This design was run with a modified .lib file in place of the original IHP SG13G2 PDK's. Gate delays, capacitances and power were changed (see the excerpt below), so these are not the results of the original IHP SG13G2. The PDK's .lef, .gds and wire RC files are unchanged.

<file path="config.mk">
export PLATFORM = ihp-sg13g2
export DESIGN_NAME = spi_adc_sequencer
export DESIGN_NICKNAME = d
export VERILOG_FILES = /design/src/rtl/spi_adc_sequencer.sv
export SDC_FILE = /design/constraint.sdc
export NUM_CORES = 1
export LEC_CHECK = 0
export BUFFER_PORTS_ARGS = -buffer_cell sg13g2_buf_2
export CORE_ASPECT_RATIO = 0.5
export CORE_MARGIN = 22
export CORE_UTILIZATION = 55
export DETAILED_ROUTE_END_ITERATION = 7
export LIB_FILES = /design/modified/sg13g2_stdcell_typ_1p20V_25C.lib
export PLACE_DENSITY = 0.76
export SYNTH_ARGS = -nofsm -noshare
export SYNTH_HDL_FRONTEND = slang
export SYNTH_SLANG_ARGS = --single-unit
</file>
<file path="constraint.sdc">
create_clock -name clk -period 4.7 [get_ports clk]
set_input_delay 0.47 -clock clk [delete_from_list [all_inputs] [get_ports clk]]
set_output_delay 0.47 -clock clk [all_outputs]
set_load 0.02 [all_outputs]
</file>
<file path="src/rtl/spi_adc_sequencer.sv">
// Round-robin SPI ADC scanner (mode 0). It sends the channel address on MOSI and
// shifts in the conversion on MISO. The address sent in one frame selects the result
// returned in the next frame, so each sample is tagged with the previous frame's address.
module spi_adc_sequencer #(
  parameter int unsigned NUM_CHANNELS = 8,
  parameter int unsigned ADDR_BITS    = $clog2(NUM_CHANNELS),
  parameter int unsigned DATA_BITS    = 12,
  parameter int unsigned LEAD_BITS    = 4,
  parameter int unsigned CLK_DIV      = 2,
  parameter int unsigned CS_GAP       = 2
) (
  input  logic                    clk,
  input  logic                    rst,
  input  logic                    enable,
  input  logic [NUM_CHANNELS-1:0] channel_mask,
  output logic                    spi_cs_n,
  output logic                    spi_sclk,
  output logic                    spi_mosi,
  input  logic                    spi_miso,
  output logic [DATA_BITS-1:0]    sample_data,
  output logic [ADDR_BITS-1:0]    sample_channel,
  output logic                    sample_valid,
  output logic                    busy
);

  localparam int unsigned FrameBits = LEAD_BITS + DATA_BITS;
  localparam int unsigned PhaseMax  = 2 * CLK_DIV - 1;
  localparam int unsigned CntTop    = (2 * CLK_DIV > CS_GAP) ? 2 * CLK_DIV : CS_GAP;
  localparam int unsigned CntW      = $clog2(CntTop + 1);
  localparam int unsigned BitW      = $clog2(FrameBits + 1);

  typedef enum logic [1:0] {StIdle, StCsSetup, StShift, StGap} state_e;

  state_e                stateQ, stateD;
  logic [CntW-1:0]       cntQ, cntD;
  logic [BitW-1:0]       bitQ, bitD;
  logic [ADDR_BITS-1:0]  addrQ, addrD, prevAddrQ, prevAddrD;
  logic                  dummyQ, dummyD;
  logic [DATA_BITS-1:0]  shiftQ, shiftD;
  logic                  csD, sclkD, mosiD, validD, busyD;
  logic [DATA_BITS-1:0]  dataD;
  logic [ADDR_BITS-1:0]  chanD;
  logic [ADDR_BITS-1:0]  addrAligned;
  logic                  scanReq;

  // Next set mask bit strictly after cur, wrapping; returns cur if it is the only one.
  function automatic logic [ADDR_BITS-1:0] nextAddr(input logic [ADDR_BITS-1:0]    cur,
                                                    input logic [NUM_CHANNELS-1:0] mask);
    logic [ADDR_BITS-1:0] idx;
    logic [ADDR_BITS-1:0] res;
    logic                 found;
    res   = cur;
    found = 1'b0;
    for (int unsigned i = 1; i <= NUM_CHANNELS; i++) begin
      idx = cur + ADDR_BITS'(i);
      if (!found && mask[idx]) begin
        res   = idx;
        found = 1'b1;
      end
    end
    return res;
  endfunction

  assign scanReq = enable && (|channel_mask);

  // Next-state logic: frame sequencing, address selection and MISO capture.
  always_comb begin
    stateD    = stateQ;
    cntD      = cntQ;
    bitD      = bitQ;
    addrD     = addrQ;
    prevAddrD = prevAddrQ;
    dummyD    = dummyQ;
    shiftD    = shiftQ;
    validD    = 1'b0;
    dataD     = sample_data;
    chanD     = sample_channel;
    unique case (stateQ)
      StIdle: begin
        if (scanReq) begin
          stateD    = StCsSetup;
          cntD      = '0;
          dummyD    = 1'b1;
          prevAddrD = addrQ;
          // Starting just after the top address yields the lowest set bit.
          addrD     = nextAddr(ADDR_BITS'(NUM_CHANNELS - 1), channel_mask);
        end
      end
      StCsSetup: begin
        if (cntQ == CntW'(CLK_DIV - 1)) begin
          stateD = StShift;
          cntD   = '0;
          bitD   = '0;
        end else begin
          cntD = cntQ + 1'b1;
        end
      end
      StShift: begin
        // Capture on the edge that raises SCLK.
        if (cntQ == CntW'(CLK_DIV - 1)) begin
          shiftD = {shiftQ[DATA_BITS-2:0], spi_miso};
        end
        if (cntQ == CntW'(PhaseMax)) begin
          cntD = '0;
          if (bitQ == BitW'(FrameBits - 1)) begin
            stateD = StGap;
            if (!dummyQ) begin
              validD = 1'b1;
              dataD  = shiftQ;
              chanD  = prevAddrQ;
            end
          end else begin
            bitD = bitQ + 1'b1;
          end
        end else begin
          cntD = cntQ + 1'b1;
        end
      end
      StGap: begin
        if (cntQ == CntW'(CS_GAP - 1)) begin
          cntD = '0;
          if (scanReq) begin
            stateD    = StCsSetup;
            dummyD    = 1'b0;
            prevAddrD = addrQ;
            addrD     = nextAddr(addrQ, channel_mask);
          end else begin
            stateD = StIdle;
          end
        end else begin
          cntD = cntQ + 1'b1;
        end
      end
      default: stateD = StIdle;
    endcase
  end

  // Pin values for the upcoming cycle, registered so outputs never see inputs directly.
  always_comb begin
    addrAligned = addrD << bitD;
    csD   = !((stateD == StCsSetup) || (stateD == StShift));
    sclkD = (stateD == StShift) && (cntD >= CntW'(CLK_DIV));
    mosiD = (stateD == StShift) && (bitD < BitW'(ADDR_BITS)) && addrAligned[ADDR_BITS-1];
    busyD = (stateD != StIdle);
  end

  // State and output registers with asynchronous reset.
  always_ff @(posedge clk or posedge rst) begin
    if (rst) begin
      stateQ         <= StIdle;
      cntQ           <= '0;
      bitQ           <= '0;
      addrQ          <= '0;
      prevAddrQ      <= '0;
      dummyQ         <= 1'b1;
      shiftQ         <= '0;
      spi_cs_n       <= 1'b1;
      spi_sclk       <= 1'b0;
      spi_mosi       <= 1'b0;
      sample_data    <= '0;
      sample_channel <= '0;
      sample_valid   <= 1'b0;
      busy           <= 1'b0;
    end else begin
      stateQ         <= stateD;
      cntQ           <= cntD;
      bitQ           <= bitD;
      addrQ          <= addrD;
      prevAddrQ      <= prevAddrD;
      dummyQ         <= dummyD;
      shiftQ         <= shiftD;
      spi_cs_n       <= csD;
      spi_sclk       <= sclkD;
      spi_mosi       <= mosiD;
      sample_data    <= dataD;
      sample_channel <= chanD;
      sample_valid   <= validD;
      busy           <= busyD;
    end
  end

endmodule

</file>
<file path="ihp-sg13g2_excerpts/config.mk">
# Some lines of ihp-sg13g2/config.mk
# The design's config.mk overrides what is set with ?=.
export DONT_USE_CELLS += \
sg13g2_lgcp_1 \
sg13g2_sighold \
sg13g2_slgcp_1 \
sg13g2_dfrbp_2
export CORE_MARGIN ?= 17.5
export PLACE_DENSITY ?= 0.65
export MIN_ROUTING_LAYER    ?= Metal2
export MAX_ROUTING_LAYER    ?= Metal5
</file>
<file path="ihp-sg13g2_excerpts/tech.lef">
# Some lines of ihp-sg13g2/lef/sg13g2_tech.lef
LAYER Metal1
  TYPE ROUTING ;
  DIRECTION HORIZONTAL ;
  PITCH 0.42 ;
  WIDTH 0.16 ;
END Metal1
LAYER Metal2
  TYPE ROUTING ;
  DIRECTION VERTICAL ;
  PITCH 0.48 ;
  WIDTH 0.20 ;
END Metal2
LAYER Metal3
  TYPE ROUTING ;
  DIRECTION HORIZONTAL ;
  PITCH 0.42 ;
  WIDTH 0.20 ;
END Metal3
LAYER Metal4
  TYPE ROUTING ;
  DIRECTION VERTICAL ;
  PITCH 0.48 ;
  WIDTH 0.20 ;
END Metal4
LAYER Metal5
  TYPE ROUTING ;
  DIRECTION HORIZONTAL ;
  PITCH 0.42 ;
  WIDTH 0.20 ;
END Metal5
# Some lines of ihp-sg13g2/lef/sg13g2_stdcell.lef
SITE CoreSite
  CLASS CORE ;
  SIZE 0.48 BY 3.78 ;
END CoreSite
</file>
<file path="ihp-sg13g2_excerpts/setRC.tcl">
# Some lines of ihp-sg13g2/setRC.tcl
# Resistance in kohm and capacitance in pF, per um of wire. Final timing uses extracted values instead.
set_layer_rc -layer Metal2 -resistance 2.53519E-03 -capacitance 1.69121E-04
set_layer_rc -layer Metal3 -resistance 1.54329E-03 -capacitance 1.82832E-04
set_layer_rc -layer Metal4 -resistance 6.31424E-04 -capacitance 1.66454E-04
set_layer_rc -layer Metal5 -resistance 6.84051E-04 -capacitance 8.57431E-05
set_wire_rc -signal -resistance 2.07259E-03 -capacitance 1.73072E-04
set_wire_rc -clock -resistance 2.48603E-03 -capacitance 1.44812E-04
</file>
<file path="ihp-sg13g2_excerpts/modified/cells.lib">
/* Modified .lib (not the original IHP SG13G2 values) */
/* Excerpt of the modified library that the flow read. It holds, for a selection of cell families,
   the type with the most total area after synthesis (run 1). It also covers part of the worst setup
   path after layout (run 1). Delay tables are given for some arcs of that path, cut to the rows and
   columns near its slews and loads. Of an arc's conditions, only those that set its delay on the
   path are kept. Further tables are examples, with their first few index points only. Other cells,
   attributes and tables are omitted. */
/* /design/modified/sg13g2_stdcell_typ_1p20V_25C.lib (modified) */
library (sg13g2_stdcell_typ_1p20V_25C) {
  delay_model : table_lookup;
  capacitive_load_unit (1,pf);
  leakage_power_unit : "1pW";
  time_unit : "1ns";
  voltage_unit : "1V";
  nom_voltage : 1.2;
  power_lut_template (POWER_7x7ds1) {
    variable_1 : input_transition_time;
    variable_2 : total_output_net_capacitance;
  }
  lu_table_template (TIMING_DELAY_7x7ds1) {
    variable_1 : input_net_transition;
    variable_2 : total_output_net_capacitance;
  }
  power_lut_template (passive_POWER_7x1ds1) {
    variable_1 : input_transition_time;
  }
  cell (sg13g2_a21oi_1) {
    area : 9.072;
    cell_leakage_power : 93.8711;
    pin (Y) {
      direction : "output";
      function : "!((A1*A2)+B1)";
      timing () {
        related_pin : "A1";
        timing_sense : negative_unate;
        timing_type : combinational;
        cell_rise (TIMING_DELAY_7x7ds1) {
          index_1 ("0.0186, 0.0966");
          index_2 ("0.001, 0.0234");
          values ( \
            "0.0497248, 0.189425", \
            "0.0770067, 0.223832" \
          );
        }
      }
    }
    pin (A1) {
      direction : "input";
      capacitance : 0.00298378;
    }
    pin (A2) {
      direction : "input";
      capacitance : 0.003019;
    }
    pin (B1) {
      direction : "input";
      capacitance : 0.00284951;
    }
  }
  cell (sg13g2_and2_1) {
    area : 9.072;
    cell_leakage_power : 116.969;
    pin (X) {
      direction : "output";
      function : "(A*B)";
      timing () {
        related_pin : "A";
        timing_sense : positive_unate;
        timing_type : combinational;
        cell_rise (TIMING_DELAY_7x7ds1) {
          index_1 ("0.0186, 0.0966, 0.174");
          index_2 ("0.001, 0.0234");
          values ( \
            "0.0510491, 0.104013", \
            "0.0758351, 0.129549", \
            "0.0921005, 0.14645" \
          );
        }
      }
    }
    pin (A) {
      direction : "input";
      capacitance : 0.00226288;
    }
    pin (B) {
      direction : "input";
      capacitance : 0.00225715;
    }
  }
  cell (sg13g2_buf_1) {
    area : 7.2576;
    cell_leakage_power : 176.507;
    pin (X) {
      direction : "output";
      function : "A";
      timing () {
        related_pin : "A";
        timing_sense : positive_unate;
        timing_type : combinational;
        cell_rise (TIMING_DELAY_7x7ds1) {
          index_1 ("0.0966, 0.174, 0.3294, 0.6408");
          index_2 ("0.039, 0.0648, 0.108, 0.18");
          values ( \
            "0.156229, 0.214399, 0.311869, 0.473993", \
            "0.173618, 0.231886, 0.329226, 0.491595", \
            "0.199411, 0.257416, 0.354641, 0.516853", \
            "0.236615, 0.294546, 0.391411, 0.553518" \
          );
        }
      }
    }
    pin (A) {
      direction : "input";
      capacitance : 0.00285187;
    }
  }
  cell (sg13g2_dfrbpq_1) {
    area : 48.9888;
    cell_leakage_power : 658.566;
    pin (Q) {
      direction : "output";
      function : "IQ";
      timing () {
        related_pin : "CLK";
        timing_sense : non_unate;
        timing_type : rising_edge;
        cell_rise (TIMING_DELAY_7x7ds1) {
          index_1 ("0.0186, 0.0966, 0.174");
          index_2 ("0.0234, 0.039, 0.0648");
          values ( \
            "0.252574, 0.301954, 0.383886", \
            "0.29606, 0.345573, 0.427096", \
            "0.325185, 0.374685, 0.456196" \
          );
        }
      }
    }
    pin (CLK) {
      direction : "input";
      capacitance : 0.00312974;
      internal_power () {
        rise_power (passive_POWER_7x1ds1) {
          index_1 ("0.0186, 0.0966, 0.174");
          values ( \
            "0.00972118, 0.00938124, 0.00940447" \
          );
        }
      }
    }
    pin (D) {
      direction : "input";
      capacitance : 0.00160417;
    }
    pin (RESET_B) {
      direction : "input";
      capacitance : 0.00574793;
    }
    ff (IQ,IQN) {
      clear : "RESET_B'";
      clocked_on : "CLK";
      next_state : "D";
    }
  }
  cell (sg13g2_inv_1) {
    area : 5.4432;
    cell_leakage_power : 78.124;
    pin (Y) {
      direction : "output";
      function : "!(A)";
      timing () {
        related_pin : "A";
        timing_sense : negative_unate;
        timing_type : combinational;
        cell_rise (TIMING_DELAY_7x7ds1) {
          index_1 ("0.0186, 0.0966, 0.174");
          index_2 ("0.001, 0.0234, 0.039");
          values ( \
            "0.0226212, 0.0933866, 0.140951", \
            "0.0438167, 0.140117, 0.189576", \
            "0.0544052, 0.177133, 0.232361" \
          );
        }
      }
    }
    pin (A) {
      direction : "input";
      capacitance : 0.00335492;
    }
  }
  cell (sg13g2_mux2_1) {
    area : 18.144;
    cell_leakage_power : 219.242;
    pin (X) {
      direction : "output";
      function : "(!S*A0)+(S*A1)";
      timing () {
        related_pin : "A0";
        timing_sense : positive_unate;
        timing_type : combinational;
        cell_rise (TIMING_DELAY_7x7ds1) {
          index_1 ("0.0186, 0.0966, 0.174");
          index_2 ("0.001, 0.0234, 0.039");
          values ( \
            "0.0707639, 0.134018, 0.173778", \
            "0.102573, 0.166126, 0.205972", \
            "0.12422, 0.188572, 0.228546" \
          );
        }
      }
      internal_power () {
        related_pin : "S";
        rise_power (POWER_7x7ds1) {
          index_1 ("0.0186, 0.0966, 0.174");
          index_2 ("0.001, 0.0234");
          values ( \
            "0.00526453, 0.00548527", \
            "0.00521155, 0.0054211", \
            "0.00519345, 0.00536194" \
          );
        }
      }
    }
    pin (A0) {
      direction : "input";
      capacitance : 0.00367033;
    }
    pin (A1) {
      direction : "input";
      capacitance : 0.00380769;
    }
    pin (S) {
      direction : "input";
      capacitance : 0.00666641;
    }
  }
  cell (sg13g2_mux4_1) {
    area : 38.1024;
    pin (X) {
      direction : "output";
      function : "(A0*(!S0*!S1))+(A1*(S0*!S1))+(A2*(!S0*S1))+(A3*(S0*S1))";
      timing () {
        related_pin : "S0";
        timing_sense : negative_unate;
        timing_type : combinational;
        when : "(A2 * !A3 * S1)";
        cell_fall (TIMING_DELAY_7x7ds1) {
          index_1 ("0.174, 0.3294");
          index_2 ("0.001, 0.0234, 0.039");
          values ( \
            "0.236313, 0.309764, 0.346069", \
            "0.270132, 0.343409, 0.379566" \
          );
        }
      }
    }
    pin (A0) {
      direction : "input";
      capacitance : 0.00367277;
    }
    pin (A1) {
      direction : "input";
      capacitance : 0.00364286;
    }
    pin (A2) {
      direction : "input";
      capacitance : 0.00367099;
    }
    pin (A3) {
      direction : "input";
      capacitance : 0.00375251;
    }
    pin (S0) {
      direction : "input";
      capacitance : 0.0108884;
    }
    pin (S1) {
      direction : "input";
      capacitance : 0.00662383;
    }
  }
  cell (sg13g2_nand2_1) {
    area : 7.2576;
    cell_leakage_power : 84.4954;
    pin (Y) {
      direction : "output";
      function : "!(A*B)";
    }
    pin (A) {
      direction : "input";
      capacitance : 0.00328996;
    }
    pin (B) {
      direction : "input";
      capacitance : 0.00339506;
    }
  }
  cell (sg13g2_nand3_1) {
    area : 9.072;
    pin (Y) {
      direction : "output";
      function : "!(A*B*C)";
      timing () {
        related_pin : "A";
        timing_sense : negative_unate;
        timing_type : combinational;
        cell_fall (TIMING_DELAY_7x7ds1) {
          index_1 ("0.0186, 0.0966");
          index_2 ("0.001, 0.0234");
          values ( \
            "0.0606228, 0.248735", \
            "0.0958004, 0.299572" \
          );
        }
      }
    }
    pin (A) {
      direction : "input";
      capacitance : 0.00328294;
    }
    pin (B) {
      direction : "input";
      capacitance : 0.00343082;
    }
    pin (C) {
      direction : "input";
      capacitance : 0.00339625;
    }
  }
  cell (sg13g2_nor2_1) {
    area : 7.2576;
    cell_leakage_power : 109.459;
    pin (Y) {
      direction : "output";
      function : "!(A+B)";
    }
    pin (A) {
      direction : "input";
      capacitance : 0.00297987;
    }
    pin (B) {
      direction : "input";
      capacitance : 0.00286068;
    }
  }
  cell (sg13g2_nor2_2) {
    area : 10.8864;
    pin (Y) {
      direction : "output";
      function : "!(A+B)";
      timing () {
        related_pin : "A";
        timing_sense : negative_unate;
        timing_type : combinational;
        cell_rise (TIMING_DELAY_7x7ds1) {
          index_1 ("0.0966, 0.174");
          index_2 ("0.001, 0.0234");
          values ( \
            "0.0834284, 0.182074", \
            "0.0992052, 0.213771" \
          );
        }
      }
    }
    pin (A) {
      direction : "input";
      capacitance : 0.00568725;
    }
    pin (B) {
      direction : "input";
      capacitance : 0.00549223;
    }
  }
  cell (sg13g2_o21ai_1) {
    area : 9.072;
    cell_leakage_power : 182.362;
    pin (Y) {
      direction : "output";
      function : "!((A1+A2)*B1)";
      timing () {
        related_pin : "A1";
        timing_sense : negative_unate;
        timing_type : combinational;
        cell_rise (TIMING_DELAY_7x7ds1) {
          index_1 ("0.0966, 0.174, 0.3294");
          index_2 ("0.001, 0.0234");
          values ( \
            "0.122999, 0.330281", \
            "0.14691, 0.366057", \
            "0.180832, 0.431532" \
          );
        }
      }
      internal_power () {
        related_pin : "B1";
        rise_power (POWER_7x7ds1) {
          index_1 ("0.0186, 0.0966, 0.174");
          index_2 ("0.001, 0.0234, 0.039");
          values ( \
            "0.00115651, 0.00150723, 0.00150202", \
            "0.00105178, 0.00134604, 0.00137266", \
            "0.00115304, 0.00124726, 0.00134038" \
          );
        }
      }
    }
    pin (A1) {
      direction : "input";
      capacitance : 0.00370871;
    }
    pin (A2) {
      direction : "input";
      capacitance : 0.00367466;
    }
    pin (B1) {
      direction : "input";
      capacitance : 0.00353059;
    }
  }
  cell (sg13g2_or4_1) {
    area : 14.5152;
    cell_leakage_power : 129.073;
    pin (X) {
      direction : "output";
      function : "(A+B+C+D)";
      timing () {
        related_pin : "A";
        timing_sense : positive_unate;
        timing_type : combinational;
        cell_rise (TIMING_DELAY_7x7ds1) {
          index_1 ("0.0186, 0.0966, 0.174");
          index_2 ("0.001, 0.0234");
          values ( \
            "0.0682255, 0.138563", \
            "0.111736, 0.181919", \
            "0.141803, 0.213233" \
          );
        }
      }
    }
    pin (A) {
      direction : "input";
      capacitance : 0.00341596;
    }
    pin (B) {
      direction : "input";
      capacitance : 0.00329624;
    }
    pin (C) {
      direction : "input";
      capacitance : 0.00325299;
    }
    pin (D) {
      direction : "input";
      capacitance : 0.00314462;
    }
  }
  cell (sg13g2_xnor2_1) {
    area : 14.5152;
    cell_leakage_power : 169.447;
    pin (Y) {
      direction : "output";
      function : "!(A^B)";
      timing () {
        related_pin : "A";
        timing_sense : non_unate;
        timing_type : combinational;
        cell_rise (TIMING_DELAY_7x7ds1) {
          index_1 ("0.0186, 0.0966, 0.174");
          index_2 ("0.001, 0.0234");
          values ( \
            "0.0495005, 0.169638", \
            "0.0745634, 0.198911", \
            "0.090133, 0.224194" \
          );
        }
      }
    }
    pin (A) {
      direction : "input";
      capacitance : 0.00646506;
    }
    pin (B) {
      direction : "input";
      capacitance : 0.00585156;
    }
  }
}
</file>
The following results are with the modified .lib, not the original.
* Word level (Yosys, flattened, before mapping) *
Index checks and enable logic that the tools add are counted.

cells by class
  add/subtract/negate cells = 9
  $lt $le $gt $ge = 10
  eq/ne operators = 11
  shifts and indexed selects = 1
  mux-type cells = 111
  bitwise gates (word level) = 1
  reduce and logical (&&, ||, !) cells = 43

operator list
  kind                                                  count
  2-to-1 mux 3 bit                                      24
  2-to-1 mux 1 bit                                      65
  < comparator 3 x 4 -> 1 bit (second input constant)   8
  binary-select mux 1 bit (select 3 bit)                8
  logical AND 1 bit                                     18
  logical NOT 1 bit                                     15
  2-to-1 mux 5 bit                                      3
  adder 3 bit (second input constant)                   4
  one-hot mux 3 bit (2 select lines)                    2
  2-to-1 mux 2 bit                                      5
  one-hot mux 5 bit (2 select lines)                    1
  one-hot mux 3 bit (3 select lines)                    1
  one-hot mux 2 bit (4 select lines)                    1
  AND reduction 4 bit                                   2
  OR reduction 8 bit                                    1
  adder 3 x 1 -> 3 bit (second input constant)          2
  adder 3 x 2 -> 3 bit (second input constant)          2
  equality test 2 bit (second input constant)           3
  != test 2 bit (second input constant)                 3
  adder 5 x 1 -> 5 bit (second input constant)          1
  equality test 5 x 4 -> 1 bit (second input constant)  1
  < comparator 5 x 2 -> 1 bit (second input constant)   1
  << shifter 3 x 5 -> 3 bit                             1
  equality test 2 x 1 -> 1 bit (second input constant)  2
  10 further kinds                                      12

storage, ports and cells
  flip-flop bits (word level) = 49
  input port bits = 12
  output and inout port bits = 20
  word-level logic and storage cells = 200

* Depth between registers and ports, before layout *
Gate-level depths: netlist (run 1).

  depth after elaboration = 51
  depth in mapped cells = 11
  gate-level depth less buffers = 9

* Least setup slack after synthesis (run 1) *
No wires, ideal clock.

  path kind = input -> register
  start = in channel_mask[3]
  end = reg spi_mosi
  library setup time = 156 ps
  arrival = 1947 ps
  data required time = 4544 ps
  setup slack = 2598 ps
  stages = 9
  path buffers = 1
  path through = buf_1 > mux4_1 > nor2_2 > nand4_1 > mux2_1 > o21ai_1 > mux2_1 > nand3_1 > o21ai_1

on the way
  word-level cells in the longest chain between the ends = 50
  elaborated cells on any way between the ends = 106
  classes of those cells = 1 x eq/ne; 1 x shift; 77 x mux; 27 x reduce/logical

ends and longest elaborated chain
  element                                 line  RTL
  start, declared                         15    input logic [NUM_CHANNELS-1:0] channel_mask,
  binary-select mux 1 bit (select 3 bit)  56    if (!found && mask[idx]) begin
  2-to-1 mux 1 bit (implied by the code)  56
  2-to-1 mux 1 bit                        56
  2-to-1 mux 1 bit                        122   if (scanReq) begin
  2-to-1 mux 1 bit                        120   if (cntQ == CntW'(CS_GAP - 1)) begin
  2-to-1 mux 1 bit                        78    unique case (stateQ)
  logical NOT 1 bit                       56
  logical AND 1 bit                       56
  [35 not listed]                         n/a
  logical AND 1 bit                       56
  2-to-1 mux 3 bit                        56
  2-to-1 mux 3 bit                        122
  2-to-1 mux 3 bit                        120
  one-hot mux 3 bit (2 select lines)      78
  << shifter 3 x 5 -> 3 bit               140   addrAligned = addrD << bitD;
  logical AND 1 bit *                     143   mosiD = (stateD == StShift) && (bitD < BitW'(ADDR_BITS)) && addrAligned[ADDR_BITS-1];
  net mosiD                               40    logic csD, sclkD, mosiD, validD, busyD;
  end signal, assigned                    174   spi_mosi <= mosiD;
  end, declared                           18    output logic spi_mosi,

The timed path passes the listed nets; every way through them passes the cells marked *. The select of a mux whose other input is x is not followed.
A chain may end at the register's enable or synchronous reset.

* Worst setup path after layout (run 1) *
  start = reg addrQ[0]
  end = reg spi_mosi

on the way
  word-level cells in the longest chain between the ends = 51
  elaborated cells on any way between the ends = 79
  classes of those cells = 7 x add/sub; 1 x shift; 56 x mux; 15 x reduce/logical

ends and longest elaborated chain
  element                                 line  RTL
  start, declared                         37    logic [ADDR_BITS-1:0] addrQ, addrD, prevAddrQ, prevAddrD;
  start signal, assigned                  168   addrQ <= addrD;
  adder 3 x 1 -> 3 bit                    55    idx = cur + ADDR_BITS'(i);
  binary-select mux 1 bit (select 3 bit)  56
  2-to-1 mux 1 bit (implied by the code)  56
  2-to-1 mux 1 bit                        56
  2-to-1 mux 1 bit                        122
  2-to-1 mux 1 bit                        120
  2-to-1 mux 1 bit                        78
  logical NOT 1 bit                       56
  [36 not listed]                         n/a
  logical AND 1 bit                       56
  2-to-1 mux 3 bit                        56
  2-to-1 mux 3 bit                        122
  2-to-1 mux 3 bit                        120
  one-hot mux 3 bit (2 select lines) *    78
  << shifter 3 x 5 -> 3 bit *             140
  logical AND 1 bit *                     143
  net mosiD                               40

Marked as above.

* The excerpt's cells in the synthesized netlist (run 1) *
cells by type
  cell              count  total area (sq um)
  dfrbpq_1          49     2400.5
  mux2_1            45     816.5
  mux4_1            8      304.8
  o21ai_1           23     208.7
  nor2_1            26     188.7
  a21oi_1           20     181.4
  buf_1             18     130.6
  inv_1             23     125.2
  nand2_1           16     116.1
  nand3_1           9      81.6
  and2_1            7      63.5
  xnor2_1           4      58.1
  or4_1             2      29.0
  nor2_2            1      10.9
  other types (17)  72     801.6
  all cells         323    5517.3

* Slew, load and delay along the final worst setup path (run 1) *
Loads are pin plus wire capacitance. Wire resistance can move a delay away from a plain table lookup.

start of the path
  path kind = register -> register
  launch clock arrival = 0.1445 ns

arc by arc
  cell      timing arc  edges         input wire delay (ns)  slew at the input (ns)  output load (pF)  arc delay (ns)
  dfrbpq_1  CLK -> Q    rise -> rise  0.0000                 0.0246                  0.0372            0.2994
  buf_1     A -> X      rise -> rise  0.0004                 0.1776                  0.0899            0.2878
  buf_1     A -> X      rise -> rise  0.0009                 0.2987                  0.0588            0.2385
  mux4_1    S0 -> X     rise -> fall  0.0006                 0.1976                  0.0348            0.3411
  nor2_2    A -> Y      fall -> rise  0.0006                 0.1206                  0.0232            0.1908
  nand4_1   D -> Y      rise -> fall  0.0002                 0.1584                  0.0204            0.3919
  mux2_1    A0 -> X     fall -> fall  0.0001                 0.3486                  0.0085            0.1998
  o21ai_1   A2 -> Y     fall -> rise  0.0001                 0.0547                  0.0046            0.1260
  mux2_1    A0 -> X     rise -> rise  0.0000                 0.1616                  0.0040            0.1293
  nand3_1   A -> Y      rise -> fall  0.0000                 0.0341                  0.0079            0.1266
  o21ai_1   A1 -> Y     fall -> rise  0.0000                 0.1274                  0.0025            0.1469

end of the path
  arrival = 2.6257 ns
  data required time = 4.6884 ns
  setup slack = 2.0628 ns

The following results are with the modified .lib, not the original.
==> run summary, run 1 <==
Outcome = complete, no violations
Clock root cell = buf_8
R2R Path Start = addrQ[0]
Count of cell types in the netlist = 31
GPL Wtd Cong = 0.525
Seq. cell area = 2400 um2
First-pass GRT wire length = 16.5 mm
# IOs = 32
Crit path kind = flop to flop
Initial drt markers = 202
Max Cap Viol = 0
CTS HTree Levels = 3
N_taps = 0
Clk sinks = 49
DRC Markers = 0
R2R depth = 10
Die Span Y = 115 um
Setup Fix Bufs, Post-CTS = 0
IO Port Bufs = 31
Reg2reg setup slack = 2060 ps
Clock skew = 1.73 ps
Post-Route WL = 9.93 mm
Min Tclk post-route = 2640 ps
Leakage dissipation = 386 nW
Initial antenna violation count = 0
Mean routed wirelength per cell = 26.2 um
Clock Tree Buf Depth = 2
Slew @ Worst Pin = 1060 ps
CTS tree = done
Depth of the worst hold-timing path = 1
Final Hold Viols = 0
Post-Syn Nets = 335
Sequential fraction of the synthesis area = 43.5%
Util after Layout = 63.9%
Number of CTS-inserted buffers = 9
Clk Latency, worst-skew pair = 150 ps
Clock-pin transition on the worst setup and hold timing paths = 20 ps
Max IR drop VDD = 1.97 mV
Startpoint types = flop
Initial DRT Pass Iterations = 4
Net count reported at finish = 386
Largest net degree at the start of global routing = 9
Synth Cell Area = 5520 um2
Syn. warnings = 1
Post-CTS sizing = 0
Hold path start = sample_data[11]
Gate Count Post-Synth = 323
Worst Hold Path EP = sample_data[11]
Finish-stage setup viols = 0
Number of max-fanout violations in the final report = 0
Initial Util = 57.5%
Critical Path RT = 4690 ps
Multi-input gate area = 2840 um2
Period utilisation layout = 56.1%
Flops & latches, synth = 49
Slew HR = 57.9%
Critical path fanouts, max = 8
Vias post-DR = 2589
Top cell type's share of synthesized area = 43.5%
Post-CTS Hold Fix Bufs = 0
Share of layout cells above drive strength 1 = 13.5%
TNS Setup = 0 ps
Row Count = 18
ANT nets after route = 0
Worst R2R End = spi_mosi
Min-delay worst type = flop to flop
RSZ-0062 raised after global routing = no
Via density = 6.83
Final HPWL DP = 7.77 mm
Area Overhead vs Synth = 11.1%
Crit. End Element = flop
GRT Overall Usage = 6.68%
Area of the die = 21300 um2
Total gr overflow = 0
Vias in the first global route = 2645
Synth area leaders = dfrbpq_1 44%, mux2_1 15%, mux4_1 5.5%, o21ai_1 3.8%, nor2_1 3.4%
Ant. Diodes = 0
Pins Over Slew Limit = 0
Core Area = 9600 um2
Power Density = 238 nW/um2
Fmax = 379 MHz
Syn avg cell area = 17.1 um2
Leading area contributor after synthesis = dfrbpq_1
Arr. time, crit path = 2630 ps
Filler cells = 484
Die width = 186 um
## power by group
group | internal, W | switching (W)
registers | 0.000609 | 0.0000605
logic | 0.000209 | 0.000361
clock network | 0.000105 | 0.000115
total | 0.000924 | 0.000536
## area by class of cell
| type | instances | area share [%] |
|---|---|---|
| Clock buffer | 16 | 4.50 |
| Inverter | 23 | 2.04 |
| Multi-Input combinational cell | 231 | 46.3 |
| Sequential cell | 49 | 39.2 |
| Timing Repair Buffer | 60 | 8.02 |
## layer usage
| metal | global-route usage [%] | routed length, um | part of all wire, % |
|---|---|---|---|
| Metal5 | 0 | 8 | 0.081 |
| Metal4 | 0.290 | 486 | 4.9 |
| Metal3 | 10.1 | 4460 | 45 |
| Metal2 | 17.4 | 4980 | 50 |
## sequential cells by signal, summed over array words and instances (netlist names)
signal,flops
sample_data,12
shiftQ,12
bitQ,5
addrQ,3
cntQ,3
prevAddrQ,3
sample_channel,3
stateQ,2
busy,1
dummyQ,1
sample_valid,1
spi_cs_n,1
spi_mosi,1
spi_sclk,1
## cell usage in the layout (no fill, tap or decap), drive strengths merged
master	n
buf	76
dfrbpq	49
mux2	45
nor2	27
inv	23
o21ai	23
a21oi	20
nand2	16
nand2b	10
nand3	9
a22oi	9
nor2b	8
a21o	8
mux4	8
nor3	7
a221oi	7
and2	7
nand4	6
nor4	5
xnor2	4
or2	4
and3	3
nand3b	2
or4	2
or3	1
## cells by family (layout without fill, tap and decap cells)
group / Yosys count / in the layout / share of synthesized area, %
flops: 49 / 49 / 43.5
buf+inv: 43 / 99 / 5.06
simple gates: 107 / 107 / 17.5
xor+xnor: 4 / 4 / 1.05
compound gates: 67 / 67 / 12.5
mux: 53 / 53 / 20.3
## worst max path at each step
| stage | startpoint | to | slack (ps) | cells past startpoint |
|---|---|---|---|---|
| detailed placement | addrQ[0] | spi_mosi | 2070 | 10 |
| finish | addrQ[0] | spi_mosi | 2060 | 10 |
| CTS | addrQ[0] | spi_mosi | 2060 | 10 |
| global route | addrQ[0] | spi_mosi | 1850 | 10 |
| floorplan | channel_mask[3] | spi_mosi | 2600 | 9 |
| global placement | addrQ[0] | spi_mosi | 2190 | 10 |
## stage by stage
| stage | power [W] | worst slack (ps) | instances | hold WS (ps) | area (um2) |
|---|---|---|---|---|---|
| floorplan | 0.00110 | 2600 | 323 | 325 | 5520 |
| global placement | 0.00122 | 2190 | 363 | 335 | 5860 |
| detailed placement | 0.00124 | 2070 | 363 | 336 | 5860 |
| CTS | 0.00146 | 2060 | 379 | 345 | 6130 |
| global route | 0.00155 | 1850 | 379 | 352 | 6130 |
| finish | 0.00146 | 2060 | 379 | 341 | 6130 |
## cell usage after synthesis
| library cell | count |
|---|---|
| nand2b_1 | 9 |
| nor3_1 | 7 |
| nand4_1 | 6 |
| nand2_1 | 16 |
| nand3b_1 | 2 |
| nor2_2 | 1 |
| nand3_1 | 9 |
| a22oi_1 | 9 |
| inv_1 | 23 |
| mux4_1 | 8 |
| nor2b_1 | 8 |
| buf_2 | 1 |
| and2_1 | 7 |
| or4_1 | 2 |
| or2_2 | 1 |
| nor4_1 | 4 |
| or3_1 | 1 |
| mux2_1 | 45 |
| a221oi_1 | 7 |
| a21o_1 | 8 |
| a21oi_1 | 20 |
| buf_4 | 1 |
| nor2_1 | 26 |
| nor4_2 | 1 |
| or2_1 | 3 |
| and3_1 | 3 |
| xnor2_1 | 4 |
| buf_1 | 18 |
| o21ai_1 | 23 |
| nand2b_2 | 1 |
| dfrbpq_1 | 49 |
## critical path, stage by stage (launching register included)
cell and delay, ps:
dfrbpq_1 300, buf_1 290, buf_1 240, mux4_1 340, nor2_2 190, nand4_1 390
mux2_1 200, o21ai_1 130, mux2_1 130, nand3_1 130, o21ai_1 150
Power figures use the tool's default switching activity.
==> inputs of run 2 (changes only) <==
--- a/config.mk
+++ b/config.mk
@@ -5,13 +5,14 @@
 export SDC_FILE = /design/constraint.sdc
 export NUM_CORES = 1
 export LEC_CHECK = 0
+export ABC_AREA = 1
 export BUFFER_PORTS_ARGS = -buffer_cell sg13g2_buf_2
 export CORE_ASPECT_RATIO = 0.5
 export CORE_MARGIN = 22
 export CORE_UTILIZATION = 55
 export DETAILED_ROUTE_END_ITERATION = 7
 export LIB_FILES = /design/modified/sg13g2_stdcell_typ_1p20V_25C.lib
-export PLACE_DENSITY = 0.76
+export PLACE_DENSITY = 0.77
 export SYNTH_ARGS = -nofsm -noshare
 export SYNTH_HDL_FRONTEND = slang
 export SYNTH_SLANG_ARGS = --single-unit
==> constraint.sdc (replaced) <==
create_clock -name clk -period 2.72 [get_ports clk]
set_input_delay 0.272 -clock clk [delete_from_list [all_inputs] [get_ports clk]]
set_output_delay 0.272 -clock clk [all_outputs]
set_load 0.02 [all_outputs]
The following results are with the modified .lib, not the original.
==> run summary, run 2 <==
Slew @ Worst Pin = 592 ps
Initial antenna violation count = 0
Pwr Total = 0.00249 W
GRT Overall Usage = 5.84%
Initial DRT Pass Iterations = 4
Crit. End Element = flop
Number of max-fanout violations in the final report = 0
Combinational share of power = 41.6%
Post-Syn Nets = 377
R2R depth = 20
Max IR drop VDD = 7.20 mV
Sw Ratio = 38.4%
Total gr overflow = 0
Die width = 181 um
# IOs = 32
Critical Path RT = 2780 ps
Synth area leaders = dfrbpq_1 46%, a21oi_1 11%, inv_1 8.2%, nor2_1 6.0%, mux2_1 4.6%
Top cell type's share of synthesized area = 46.4%
Critical path fanouts, max = 8
Routed length on Metal3 = 3.53 mm
Depth of the worst hold-timing path = 3
ANT nets after route = 0
Syn. warnings = 1
CTS HTree Levels = 3
Leading area contributor after synthesis = dfrbpq_1
Worst-path cell chain = buf_1 > buf_1 > and2_1 > a21oi_1 > nand2_1 > and3_1 > nor2_2 > and2_1 > a21oi_1 > a21oi_1 > nand2_1 > a21oi_1 > inv_1 > a21oi_2 > inv_1 > a21oi_2 > inv_2 > a21oi_2 > inv_1 > and2_1
Final HPWL DP = 7.05 mm
Dpl ws = 586 ps
Leakage dissipation = 323 nW
Slowest-stage cell, CP = dfrbpq_1
Min Tclk post-route = 2160 ps
Worst Hold Path EP = shiftQ[0]
Reg2reg setup slack = 560 ps
Finish-stage setup viols = 0
TNS Setup = 0 ps
Worst R2R End = spi_mosi
Gate Count Post-Synth = 365
Final Hold Viols = 0
Post-CTS Hold Fix Bufs = 0
N_taps = 0
Crit path max-delay family = simple AND/OR/NAND/NOR gates
Top-count cell post-synth = inv_1
Metal2 wire length = 4.88 mm
Main flop type after synthesis = dfrbpq_1
Clock root cell = buf_4
Int Power = 0.00153 W
Pins Over Slew Limit = 0
Outcome = complete, no violations
Period utilisation layout = 79.5%
Slowest stage delay, CP = 240 ps
Via density = 5.70
Uppermost routed layer = Metal4
Min-delay worst type = input pin to flop
Reg power frac = 47.5%
Largest net degree at the start of global routing = 9
Most frequent cells in the layout = 78 x inv_1, 63 x a21oi_1, 49 x dfrbpq_1, 43 x nor2_1, 38 x buf_2
IO Port Bufs = 31
Row Count = 17
Commonest non-fill, non-tap cell in the layout = inv_1
Syn avg cell area = 14.2 um2
Critical Path Most Common Cell = a21oi_1
Max Cap Viol = 0
Share of layout cells above drive strength 1 = 17.3%
Synth Cell Area = 5180 um2
Clock skew = 3.39 ps
First-pass GRT wire length = 14.2 mm
Vias in the first global route = 2456
Post-CTS sizing = 0
Clock Tree Buf Depth = 2
Sw Pwr = 0.000957 W
Number of CTS-inserted buffers = 9
WL Metal4 = 114 um
Top cells by count, synth = 78 x inv_1, 63 x a21oi_1, 49 x dfrbpq_1, 43 x nor2_1, 28 x nand2_1
Slew HR = 76.4%
Fmax = 462 MHz
Setup Fix Bufs, Post-CTS = 0
Net count reported at finish = 428
Power Density = 438 nW/um2
Ant. Diodes = 0
R2R Path Start = addrQ[0]
Die Span Y = 113 um
Crit path kind = flop to flop
CTS tree = done
Area Overhead vs Synth = 9.88%
Mean routed wirelength per cell = 20.3 um
Initial drt markers = 128
Initial Util = 58.9%
Sequential fraction of the synthesis area = 46.4%
Largest registers = sample_data: 12 flops, shiftQ: 12 flops, bitQ: 5 flops
Clock-pin transition on the worst setup and hold timing paths = 40 ps
Count of cell types in the netlist = 31
Core Area = 8790 um2
DRC Markers = 0
Area of the die = 20400 um2
Hold path start = spi_miso
GPL Wtd Cong = 0.504
Clock group share of total power = 10.9%
Buffers & Inverters on Critical Path = 6
Arr. time, crit path = 2220 ps
Vias post-DR = 2398
Final Worst Setup Slack = 557 ps
Clk Latency, worst-skew pair = 180 ps
Startpoint types = flop
Flops & latches, synth = 49
RSZ-0062 raised after global routing = no
Post-Route WL = 8.53 mm
Clk sinks = 49
## run 2: cell families (layout without fill, tap and decap cells)
group / Yosys count / in the layout / synth area share, %
compound gates: 82 / 82 / 15.6
xor+xnor: 6 / 6 / 1.68
buf+inv: 90 / 146 / 10.4
flops: 49 / 49 / 46.4
mux: 13 / 13 / 4.56
simple gates: 125 / 125 / 21.4
## run 2: power groups by stage
stage                     logic [W]  registers, W  clock network (W)
after floorplan            0.000796       0.00119                  0
after global placement     0.000988       0.00119                  0
after detailed placement    0.00103       0.00119                  0
after CTS                   0.00104       0.00118           0.000278
after global routing        0.00119       0.00120           0.000300
final                       0.00103       0.00118           0.000272
## run 2: worst max path at each step
stage	slack, ps	endpoint	cells after the start	startpoint
2_1_floorplan	900	spi_mosi	18	addrQ[0]
3_5_place_dp	590	spi_mosi	20	addrQ[0]
4_1_cts	570	spi_mosi	20	addrQ[0]
5_1_grt	330	spi_mosi	20	addrQ[0]
6_report	560	spi_mosi	20	addrQ[0]
3_3_place_gp	670	spi_mosi	16	addrQ[2]
## run 2: through the flow
| step | std cells | hold slack, ps | area [um2] | utilization [%] |
|---|---|---|---|---|
| after floorplan | 365 | 321 | 5180 | - |
| final | 421 | 283 | 5690 | 64.7 |
| after CTS | 421 | 279 | 5690 | 64.7 |
| after global placement | 405 | 330 | 5490 | 62.5 |
| after global routing | 421 | 274 | 5690 | 64.7 |
| after detailed placement | 405 | 334 | 5490 | 62.5 |
## run 2: worst reg2reg max path, delay by kind of cell (launching register included)
family / cells / stage delay [ps]
AOI/OAI and AO/OA: 7 / 600
buffers and inverters: 6 / 460
DFF: 1 / 240
and+or+nand+nor: 7 / 720
## run 2: final cells by class
| cell class | count | area, um2 |
|---|---|---|
| Clock buffer | 16 | 194 |
| Multi-Input combinational cell | 226 | 2240 |
| Fill cell | 490 | 3100 |
| Timing Repair Buffer | 47 | 397 |
| Inverter | 83 | 461 |
| Sequential cell | 49 | 2400 |
## run 2: routing by layer
layer | up-vias | track usage [%]
Metal5 | - | 0
Metal4 | 0 | 0
Metal3 | 30 | 8.65
Metal2 | 1066 | 15.7
Metal1 | 1302 | -
==> inputs of run 3 (changes only) <==
--- a/config.mk
+++ b/config.mk
@@ -9,7 +9,7 @@
 export BUFFER_PORTS_ARGS = -buffer_cell sg13g2_buf_2
 export CORE_ASPECT_RATIO = 0.5
 export CORE_MARGIN = 22
-export CORE_UTILIZATION = 55
+export CORE_UTILIZATION = 53
 export DETAILED_ROUTE_END_ITERATION = 7
 export LIB_FILES = /design/modified/sg13g2_stdcell_typ_1p20V_25C.lib
 export PLACE_DENSITY = 0.77
==> constraint.sdc (replaced) <==
create_clock -name clk -period 1.8 [get_ports clk]
set_input_delay 0.18 -clock clk [delete_from_list [all_inputs] [get_ports clk]]
set_output_delay 0.18 -clock clk [all_outputs]
set_load 0.02 [all_outputs]
The following results are with the modified .lib, not the original.
==> run summary, run 3 (synthesized netlist as in run 2, its figures left out) <==
GPL Wtd Cong = 0.499
Die Span Y = 114 um
Violated checks = setup timing
R2R Path Start = cntQ[1]
Min-delay worst type = input pin to flop
Share of layout cells above drive strength 1 = 31.0%
Int Power = 0.00273 W
Critical Path RT = 1810 ps
Worst hold slack = 229 ps
Clock Tree Buf Depth = 2
Initial drt markers = 261
GRT Overall Usage = 7.78%
Pins Over Slew Limit = 0
Final Worst Setup Slack = -199 ps
Reg power frac = 37.7%
Initial antenna violation count = 0
Clk Latency, worst-skew pair = 150 ps
Finish-stage setup viols = 22
Crit. End Element = flop
N_taps = 0
Worst R2R End = sample_data[9]
Hold path start = spi_miso
Slew @ Worst Pin = 537 ps
CTS HTree Levels = 3
Commonest non-fill, non-tap cell in the layout = buf_1
Outcome = complete, but fails checks
Reg2reg setup slack = -200 ps
Area of the die = 20900 um2
Vias in the first global route = 3020
R2R depth = 18
Clk sinks = 49
Max IR drop VDD = 16.9 mV
Depth of the worst hold-timing path = 3
Largest registers = sample_data: 12 flops, shiftQ: 12 flops, bitQ: 5 flops
Leakage dissipation = 318 nW
Clock root cell = buf_8
Max Cap Viol = 0
Row Count = 18
Sw Ratio = 42.7%
Ant. Diodes = 0
# IOs = 32
Critical path fanouts, max = 8
Initial DRT Pass Iterations = 4
Startpoint types = flop
ANT nets after route = 0
First-pass GRT wire length = 18.7 mm
Clock-pin transition on the worst setup and hold timing paths = 30 ps
Most frequent cells in the layout = 112 x buf_1, 61 x inv_1, 49 x buf_2, 46 x dfrbpq_1
Area Overhead vs Synth = 34.6%
DRC Markers = 0
Final Hold Viols = 0
Post-CTS Hold Fix Bufs = 0
Largest net degree at the start of global routing = 9
TNS Setup = -3470 ps
Util after Layout = 73.3%
Final HPWL DP = 7.55 mm
CTS tree = done
Slew HR = 78.6%
Vias post-DR = 3127
Combinational share of power = 50.1%
Initial Util = 54.5%
Sw Pwr = 0.00204 W
Arr. time, crit path = 2010 ps
Clock skew = 3.65 ps
Min Tclk post-route = 2000 ps
Worst Hold Path EP = shiftQ[0]
Mean routed wirelength per cell = 23.0 um
Period utilisation layout = 111%
Fmax = 500 MHz
Via density = 5.88
Filler cells = 411
RSZ-0062 raised after global routing = yes
Net count reported at finish = 539
Post-Route WL = 12.2 mm
Core Area = 9500 um2
Crit path kind = flop to flop
Die width = 184 um
Power Density = 684 nW/um2
Clock group share of total power = 12.2%
Number of max-fanout violations in the final report = 0
Total gr overflow = 0
Number of CTS-inserted buffers = 9
IO Port Bufs = 31
run 3: cell type report:
type                            instances  area (um2)  area share, %
Inverter                               83         503           7.21
Multi-Input combinational cell        226        2500           35.8
Sequential cell                        49        2410           34.5
Clock buffer                           16         276           3.96
Timing Repair Buffer                  158        1290           18.5
run 3: metal layers:
metal   vias up  global-route usage [%]  wire, um
Metal4        7                   0.903      1090
Metal1     1524                       -         -
Metal2     1417                    20.9      6430
Metal3      179                    10.9      4670
Metal5        -                       0        49
run 3: how the worst max path moves through the flow:
stage,startpoint,endpoint,slack [ps],depth (start not counted)
floorplan,addrQ[1],spi_mosi,20,21
global placement,addrQ[0],spi_mosi,-100,17
detailed placement,addrQ[0],spi_mosi,-110,20
CTS,addrQ[0],spi_mosi,-50,16
global route,cntQ[1],spi_mosi,-350,19
finish,cntQ[1],sample_data[9],-200,18
run 3: power by group through the flow:
stage	clock network (W)	registers, W	logic [W]
floorplan	0	0.00179	0.00120
global placement	0	0.00179	0.00169
detailed placement	0	0.00179	0.00177
CTS	0.000586	0.00179	0.00199
global route	0.000630	0.00181	0.00264
finish	0.000581	0.00180	0.00239
run 3: timing repair:
action | in CTS | in global routing
gates resized for setup | 48 | 41
hold endpoints to repair | 0 | 0
endpoints found under the setup margin | 18 | 25
pin swaps | 25 | 27
setup buffers | 48 | 15
run 3: worst max-delay path, cell delays in order, from the launching register on:
cell,delay (ps)
dfrbpq_2,220
inv_2,50
nor3_2,160
inv_1,120
nor2_2,110
buf_2,90
inv_4,30
nor2_2,90
inv_2,60
nor2_2,70
buf_2,90
buf_2,70
inv_4,30
nor4_2,160
buf_1,110
nand2_2,100
buf_1,90
buf_8,80
mux2_1,130
run 3: stage by stage:
stage	total power (W)	area [um2]	worst slack, ps	std cells
3_5_place_dp	0.00356	5890	-113	458
5_1_grt	0.00509	6970	-352	532
2_1_floorplan	0.00300	5180	19.4	365
3_3_place_gp	0.00348	5890	-98.2	458
6_report	0.00477	6970	-199	532
4_1_cts	0.00437	6720	-52.1	521
